## src/rtl/clk_reset_seq.sv

```systemverilog
// Reset sequencer around the MMCM: pulses the MMCM reset, filters its lock
// indication and releases sys_rst only after lock has been stable long enough.
module clk_reset_seq #(
  parameter int RST_PULSE_CYCLES = 16,
  parameter int LOCK_TIMEOUT     = 100000,
  parameter int LOCK_FILTER      = 4,
  parameter int HOLD_CYCLES      = 1024,
  parameter int CNT_W            = 20
) (
  input  logic       clk100,
  input  logic       rst_n,
  input  logic       locked,
  output logic       mmcm_rst,
  output logic       sys_rst,
  output logic       sys_ready,
  output logic       lock_lost,
  output logic [3:0] retries
);

  localparam int PW = $clog2(RST_PULSE_CYCLES + 1);
  localparam int FW = $clog2(LOCK_FILTER + 1);

  localparam logic [PW-1:0]    PULSE_LAST = PW'(RST_PULSE_CYCLES - 1);
  localparam logic [CNT_W-1:0] TO_LAST    = CNT_W'(LOCK_TIMEOUT - 1);
  localparam logic [CNT_W-1:0] HOLD_LAST  = CNT_W'(HOLD_CYCLES - 1);
  localparam logic [FW-1:0]    FILT_DONE  = FW'(LOCK_FILTER);

  typedef enum logic [2:0] {
    S_PULSE,
    S_WAIT_LOCK,
    S_FILTER,
    S_HOLD,
    S_RUN
  } state_t;

  state_t           state_q;
  logic [PW-1:0]    pcnt_q;
  logic [CNT_W-1:0] tcnt_q;
  logic [FW-1:0]    fcnt_q;
  logic [CNT_W-1:0] hcnt_q;
  logic [3:0]       retries_q;
  logic             mmcm_rst_q;
  logic             sys_rst_q;
  logic             sys_ready_q;
  logic             lock_lost_q;
  logic             sync1_q;
  logic             sync2_q;
  logic             locked_s;

  function automatic logic [3:0] sat_inc(input logic [3:0] v);
    return (v == 4'hF) ? v : v + 4'h1;
  endfunction

  // locked is asynchronous to clk100; only the second flop feeds the FSM
  always_ff @(posedge clk100 or negedge rst_n) begin
    if (!rst_n) begin
      sync1_q <= 1'b0;
      sync2_q <= 1'b0;
    end else begin
      sync1_q <= locked;
      sync2_q <= sync1_q;
    end
  end

  assign locked_s = sync2_q;

  always_ff @(posedge clk100 or negedge rst_n) begin
    if (!rst_n) begin
      state_q     <= S_PULSE;
      pcnt_q      <= '0;
      tcnt_q      <= '0;
      fcnt_q      <= '0;
      hcnt_q      <= '0;
      retries_q   <= '0;
      mmcm_rst_q  <= 1'b1;
      sys_rst_q   <= 1'b1;
      sys_ready_q <= 1'b0;
      lock_lost_q <= 1'b0;
    end else begin
      lock_lost_q <= 1'b0;
      case (state_q)
        S_PULSE: begin
          if (pcnt_q == PULSE_LAST) begin
            state_q    <= S_WAIT_LOCK;
            pcnt_q     <= '0;
            tcnt_q     <= '0;
            fcnt_q     <= '0;
            mmcm_rst_q <= 1'b0;
          end else begin
            pcnt_q <= pcnt_q + 1'b1;
          end
        end
        S_WAIT_LOCK: begin
          tcnt_q <= tcnt_q + 1'b1;
          if (locked_s) begin
            state_q <= S_FILTER;
            fcnt_q  <= FW'(1);
          end else if (tcnt_q >= TO_LAST) begin
            state_q    <= S_PULSE;
            pcnt_q     <= '0;
            mmcm_rst_q <= 1'b1;
            retries_q  <= sat_inc(retries_q);
          end
        end
        // tcnt is not cleared on a filter drop, so a glitchy lock still times out
        S_FILTER: begin
          tcnt_q <= tcnt_q + 1'b1;
          if (locked_s && fcnt_q == FILT_DONE) begin
            state_q <= S_HOLD;
            hcnt_q  <= '0;
          end else if (tcnt_q >= TO_LAST) begin
            state_q    <= S_PULSE;
            pcnt_q     <= '0;
            mmcm_rst_q <= 1'b1;
            retries_q  <= sat_inc(retries_q);
          end else if (!locked_s) begin
            state_q <= S_WAIT_LOCK;
            fcnt_q  <= '0;
          end else begin
            fcnt_q <= fcnt_q + 1'b1;
          end
        end
        S_HOLD: begin
          if (!locked_s) begin
            state_q     <= S_PULSE;
            pcnt_q      <= '0;
            mmcm_rst_q  <= 1'b1;
            lock_lost_q <= 1'b1;
            retries_q   <= sat_inc(retries_q);
          end else if (hcnt_q == HOLD_LAST) begin
            state_q     <= S_RUN;
            sys_rst_q   <= 1'b0;
            sys_ready_q <= 1'b1;
          end else begin
            hcnt_q <= hcnt_q + 1'b1;
          end
        end
        S_RUN: begin
          if (!locked_s) begin
            state_q     <= S_PULSE;
            pcnt_q      <= '0;
            mmcm_rst_q  <= 1'b1;
            sys_rst_q   <= 1'b1;
            sys_ready_q <= 1'b0;
            lock_lost_q <= 1'b1;
            retries_q   <= sat_inc(retries_q);
          end
        end
        default: begin
          state_q     <= S_PULSE;
          pcnt_q      <= '0;
          mmcm_rst_q  <= 1'b1;
          sys_rst_q   <= 1'b1;
          sys_ready_q <= 1'b0;
        end
      endcase
    end
  end

  assign mmcm_rst  = mmcm_rst_q;
  assign sys_rst   = sys_rst_q;
  assign sys_ready = sys_ready_q;
  assign lock_lost = lock_lost_q;
  assign retries   = retries_q;

endmodule
```

## config.mk

```make
export PLATFORM = asap7
export DESIGN_NAME = clk_reset_seq
export DESIGN_NICKNAME = d
export VERILOG_FILES = /design/src/rtl/clk_reset_seq.sv
export SDC_FILE = /design/constraint.sdc
export NUM_CORES = 1
export LEC_CHECK = 0
export BUFFER_PORTS_ARGS = -buffer_cell BUFx3_ASAP7_75t_R
export CAP_MARGIN = 25
export CORE_MARGIN = 1
export CORE_UTILIZATION = 35
export CORNER = WC
export CTS_BUF_LIST = BUFx4_ASAP7_75t_R BUFx8_ASAP7_75t_R
export CTS_CLUSTER_SIZE = 28
export DETAILED_ROUTE_END_ITERATION = 6
export GPL_TIMING_DRIVEN = 1
export PLACE_DENSITY = 0.61
export SKIP_CTS_REPAIR_TIMING = 1
export SLEW_MARGIN = 20
export SYNTH_ARGS = -nofsm -noshare
export SYNTH_HDL_FRONTEND = slang
export SYNTH_SLANG_ARGS = --single-unit
```

## constraint.sdc

```tcl
# times in ps, capacitances in fF
create_clock -name clk100 -period 1010 [get_ports clk100]
set_input_delay 202 -clock clk100 [delete_from_list [all_inputs] [get_ports clk100]]
set_output_delay 202 -clock clk100 [all_outputs]
set_load 5 [all_outputs]
```

## Yosys cells after proc, flatten, opt, wreduce, memory -nomap -nowiden

Cells that the tools add are included.

- Bitwise gates (word level): 1
- Multiplexer cells: 49
- Add/subtract/negate cells: 5
- Reductions and logical operators: 17
- Eq/ne operators: 22
- Magnitude comparators: 1

Operators with widths:

| kind | number |
|---|---|
| $mux W20 | 4 |
| $pmux W20 S2 | 2 |
| $mux W3 | 14 |
| $add A20 B1 Y20 const B | 2 |
| $mux W5 | 5 |
| $ne A2 B2 Y1 const B | 11 |
| $eq A20 B10 Y1 const B | 1 |
| $ge A20 B17 Y1 const B | 1 |
| $mux W4 | 5 |
| $pmux W5 S4 | 1 |
| $reduce_and A4 Y1 | 4 |
| $pmux W3 S5 | 1 |
| $mux W1 | 12 |
| $pmux W4 S3 | 1 |
| $reduce_and A5 Y1 | 2 |
| $pmux W3 S3 | 1 |
| $eq A3 B2 Y1 const B | 2 |
| $eq A3 B3 Y1 const B | 2 |
| $ne A3 B3 Y1 const B | 2 |
| $pmux W1 S3 | 2 |
| $reduce_bool A3 Y1 | 2 |
| $add A5 B1 Y5 const B | 1 |
| $eq A5 B4 Y1 const B | 1 |
| $add A4 B1 Y4 const B | 1 |
| 13 further kinds | 15 |

- Word-level logic and storage cells: 107
- Register bits after elaboration: 61

## Longest topological paths before layout

- Word-level depth: 5
- Depth in mapped cells: 9

## Worst setup path before layout

OpenSTA, ideal clock, no wires.

- Kind: reg-to-reg
- Start: register tcnt_q[2]
- End: register tcnt_q[18]
- Path buffers: 1
- Clock period less this slack: 500.1 ps
- Data required time: 976.6 ps
- Arrival time: 466.7 ps
- Cell stages (with the launch flop): 8
- Slack: 509.9 ps
- Cell sequence: DFFASRHQNx1 OR3x1 OR4x1 OR3x1 BUFx6f OR4x1 XOR2x2 AND2x4

- Word-level cells in the longest chain between the ends: 2

RTL lines:

| item | RTL line | source |
|---|---|---|
| from (decl) | 38 | `logic [CNT_W-1:0] tcnt_q;` |
| from (signal assigned) | 94 | `tcnt_q <= tcnt_q + 1'b1;` |
| from (signal assigned) | 107 | `tcnt_q <= tcnt_q + 1'b1;` |
| $add A20 B1 Y20 | 94, 107 |  |
| $pmux W20 S2 | 81 | `case (state_q)` |

No other way between the ends.
A chain may end at the register's enable or synchronous reset.

## Worst setup path after layout

- Start: register state_q[2]
- End: register hcnt_q[7]

- Word-level cells in the longest chain between the ends: 3
- Elaborated cells between the ends (all ways): 8
- Those cells by class: 5 x eq/ne; 1 x mux; 2 x reduce/logical

RTL lines:

| item | RTL line | source |
|---|---|---|
| from (decl) | 36 | `state_t state_q;` |
| from (signal assigned) | 69 | `state_q <= S_PULSE;` |
| from (signal assigned) | 84 | `state_q <= S_WAIT_LOCK;` |
| from (signal assigned) | 96 | `state_q <= S_FILTER;` |
| $eq A3 B2 Y1 | 81 |  |
| $ne A2 B2 Y1 (no source line) or $reduce_bool A2 Y1 (tied branches) | n/a |  |
| $reduce_and A4 Y1 (no source line) | n/a |  |
| to (signal assigned) | 135 | `hcnt_q <= hcnt_q + 1'b1;` |
| to (decl) | 40 | `logic [CNT_W-1:0] hcnt_q;` |

Several ways; a longest one is shown, not always the timed one.

==> metrics <==
outcome complete, no violations; ys async rst share 100.0%; post-route insts no fill 533; worst slew pin tran 233.1 ps; Yosys reg bits 61; total length of routed M4 wires 50 µm; cell mode on critical path AO21x1; CTS tree built; Initial Util 35.62%; Place WS roughly 360 ps; DR DRC count 0; I/O pin total 11; HP Class reg2reg; vias in the first global route 3225; # clock sinks 61; 1st-iter DRT viols 88; CP max-delay cell DFFASRHQNx1; CP bufs+invs 2; fraction of layout instances using a drive strength above 1 24.38%; first-pass GRT wire length 1510 µm; max-slew violations 0; H-tree depth 3; clock transition at the registers of the reported paths 32 ps; fillers between 700 and 800; Tcrit/Tclk final 65.63%; slowest stage delay, CP 153 ps; top cell type's share of synthesized area ~44%; Sw Ratio 41.51%; Gate power share between 40% and 50%; FF/Latch Area ~23 µm²; max cap viols 0; worst vdd ir 0.0009967 V; GRT Total Usage 5.546%; Port-buffer cells 10; Synth area leaders DFFASRHQNx1 44%, OAI21x1 5.5%, AO21x1 4.6%; worst path cell trace INVx1 > OR3x1 > AO21x1 > BUFx2 > AND2x4 > AO21x1 > OA21x2; crit path launch type register; core box area 148.9 µm²; CP delay by family, top buffers and inverters; FMAX 1509 MHz; WS Path Type reg2reg; unrepaired setup endpoints after global routing no; Cell Rows 45; largest net degree at the start of global routing 39; Yosys top cell by area DFFASRHQNx1; Ant. Diodes 0; Netlist cell types 39; NumNets Final roughly 440; cell count after synthesis 368; Clk Latency, worst-skew pair 90 ps; Fin Setup TNS 0 ps; YS warnings 1; Seq/Total Area, Yosys 43.58%; Final Wtd Congestion 0.5272; Max clock buf depth 2; ANT nets after route 0; Leak 601.1 nW; Critical Path RT 1070 ps; Syn Std Cell Area roughly 53 µm²; CP endpoint kind register; total vias in the final route 3498; Post-Route WL 896 µm; vias per inst 6.563; Final WS setup around 350 ps; Layout area overhead 12.37%; footprint of the multi-input gates 26.70 µm²; Setup-failing EPs final 0; PwrDens between 3000 and 4000 mW/mm²; M3 routed WL roughly 440 µm; DIE AREA 204.8 µm²; Avg Synthesized Cell Area 0.1442 µm²; Die Y around 14 µm; post-DP HPWL 631.7 µm; CTS Buf Count 9; gr ovfl total 0; Sw Pwr around 0.000086 W; routed length per instance 1.681 µm; post-placement cell count 517; Final Hold Fails 0; Final min period 662.9 ps; sequential share of power 34.2%; Critical Path Fanout Max 16; Arrival @ worst endpoint 723 ps; Rel. slew slack 27.16%; Die W around 14 µm; DRT M2 WL ~390 µm; Pint about 0.00012 W; clock share of power 19.0%; clock root cell BUFx4; total iterations of the first detailed-routing run 2; ys flop type DFFASRHQNx1; Worst Skew 6.100 ps
[cells by family (layout without fill, tap and decap cells)]
| logic type | Yosys count | after routing | share of synthesized area, % |
|---|---|---|---|
| AND/OR/NAND/NOR | 139 | 139 | 24.54 |
| buffers and inverters | 52 | 67 | 6.018 |
| XOR/XNOR | 12 | 12 | 3.627 |
| AO/OA/AOI/OAI | 103 | 103 | 22.15 |
| other | 1 | 61 | 0.08244 |
| flip-flops | 61 | 61 | 43.58 |
[through the flow]
step / hold slack [ps] / util [%] / cell area [µm²] / power (W)
final: 65.57 / 40.03 / 59.62 / 0.0002071
after global routing: 69.18 / 40.03 / 59.62 / 0.0002165
after CTS: 65.72 / 40.03 / 59.62 / 0.0002084
after detailed placement: 71.74 / 38.97 / 58.04 / 0.0001690
after global placement: 71.37 / 38.78 / 57.75 / 0.0001671
after floorplan: 67.23 / - / 55.68 / 0.0001559
[cells in the final DEF (no fill, tap or decap), types with 3 or more instances in the layout]
master / instances
DFFASRHQNx1: 61
TIEHIx1: 61
INVx1: 37
AO21x1: 28
OAI21x1: 25
OR3x1: 24
NAND2x1: 23
OA21x2: 21
OR4x1: 20
AND3x1: 17
AND2x2: 15
OR2x2: 13
BUFx4: 11
NOR2x1: 10
BUFx3: 10
XOR2x2: 9
AOI21x1: 9
AND4x1: 7
AND2x4: 4
OA22x2: 3
AO32x1: 3
XNOR2x2: 3
INVx3: 3
[power by group through the flow]
| stage | clock network [W] | logic, W | registers (W) |
|---|---|---|---|
| floorplan | 0 | 0.0000883 | 0.0000676 |
| global placement | 0 | 0.0000955 | 0.0000716 |
| detailed placement | 0 | 0.0000972 | 0.0000718 |
| CTS | 0.0000402 | 0.0000974 | 0.0000708 |
| global route | 0.0000421 | 0.000102 | 0.0000719 |
| finish | 0.0000393 | 0.0000971 | 0.0000707 |
[state kept, by name, summed over array words and instances, names as in the netlist]
register and count:
mmcm_rst 1, pcnt_q 5, sys_rst 1, state_q 3, tcnt_q 20, sync1_q 1, lock_lost 1, sys_ready 1
retries 4, fcnt_q 3, hcnt_q 20, locked_s 1
[cell usage after synthesis, types with 9 or more instances]
master	n
DFFASRHQNx1	61
INVx1	37
AO21x1	28
OAI21x1	25
OR3x1	24
NAND2x1	23
OA21x2	21
OR4x1	20
AND3x1	17
AND2x2	15
OR2x2	13
NOR2x1	10
AOI21x1	9
XOR2x2	9
[cell type report]
cell class                 count  share of cell area, %
tie                           61                  4.475
clock inverter                 4                 0.4647
timing repair buffer          14                  2.201
clock buffer                  12                  2.177
sequential                    61                  38.79
tap                           90                  4.402
multi-input combinational    254                  44.78
inverter                      37                  2.715
[worst paths after layout]
kind,start,end,slack [ps],cells past startpoint
max,state_q[2],hcnt_q[7],347,7
min,sync1_q,locked_s,66,1
max reg2reg,state_q[2],hcnt_q[7],347,7
min reg2reg,sync1_q,locked_s,66,1
max in group asynchronous,rst_n,sys_rst,654,2
min in group asynchronous,rst_n,state_q[2],134,1
[layer usage]
metal | GRT usage [%] | part of all wire, %
M3 | 10.70 | 49
M2 | 13.10 | 43
M5 | 1.833 | 1.9
M4 | 1.491 | 5.6
M7 | 0 | 0
M6 | 0 | 0
Note: power is estimated with default switching activity, not from simulation.
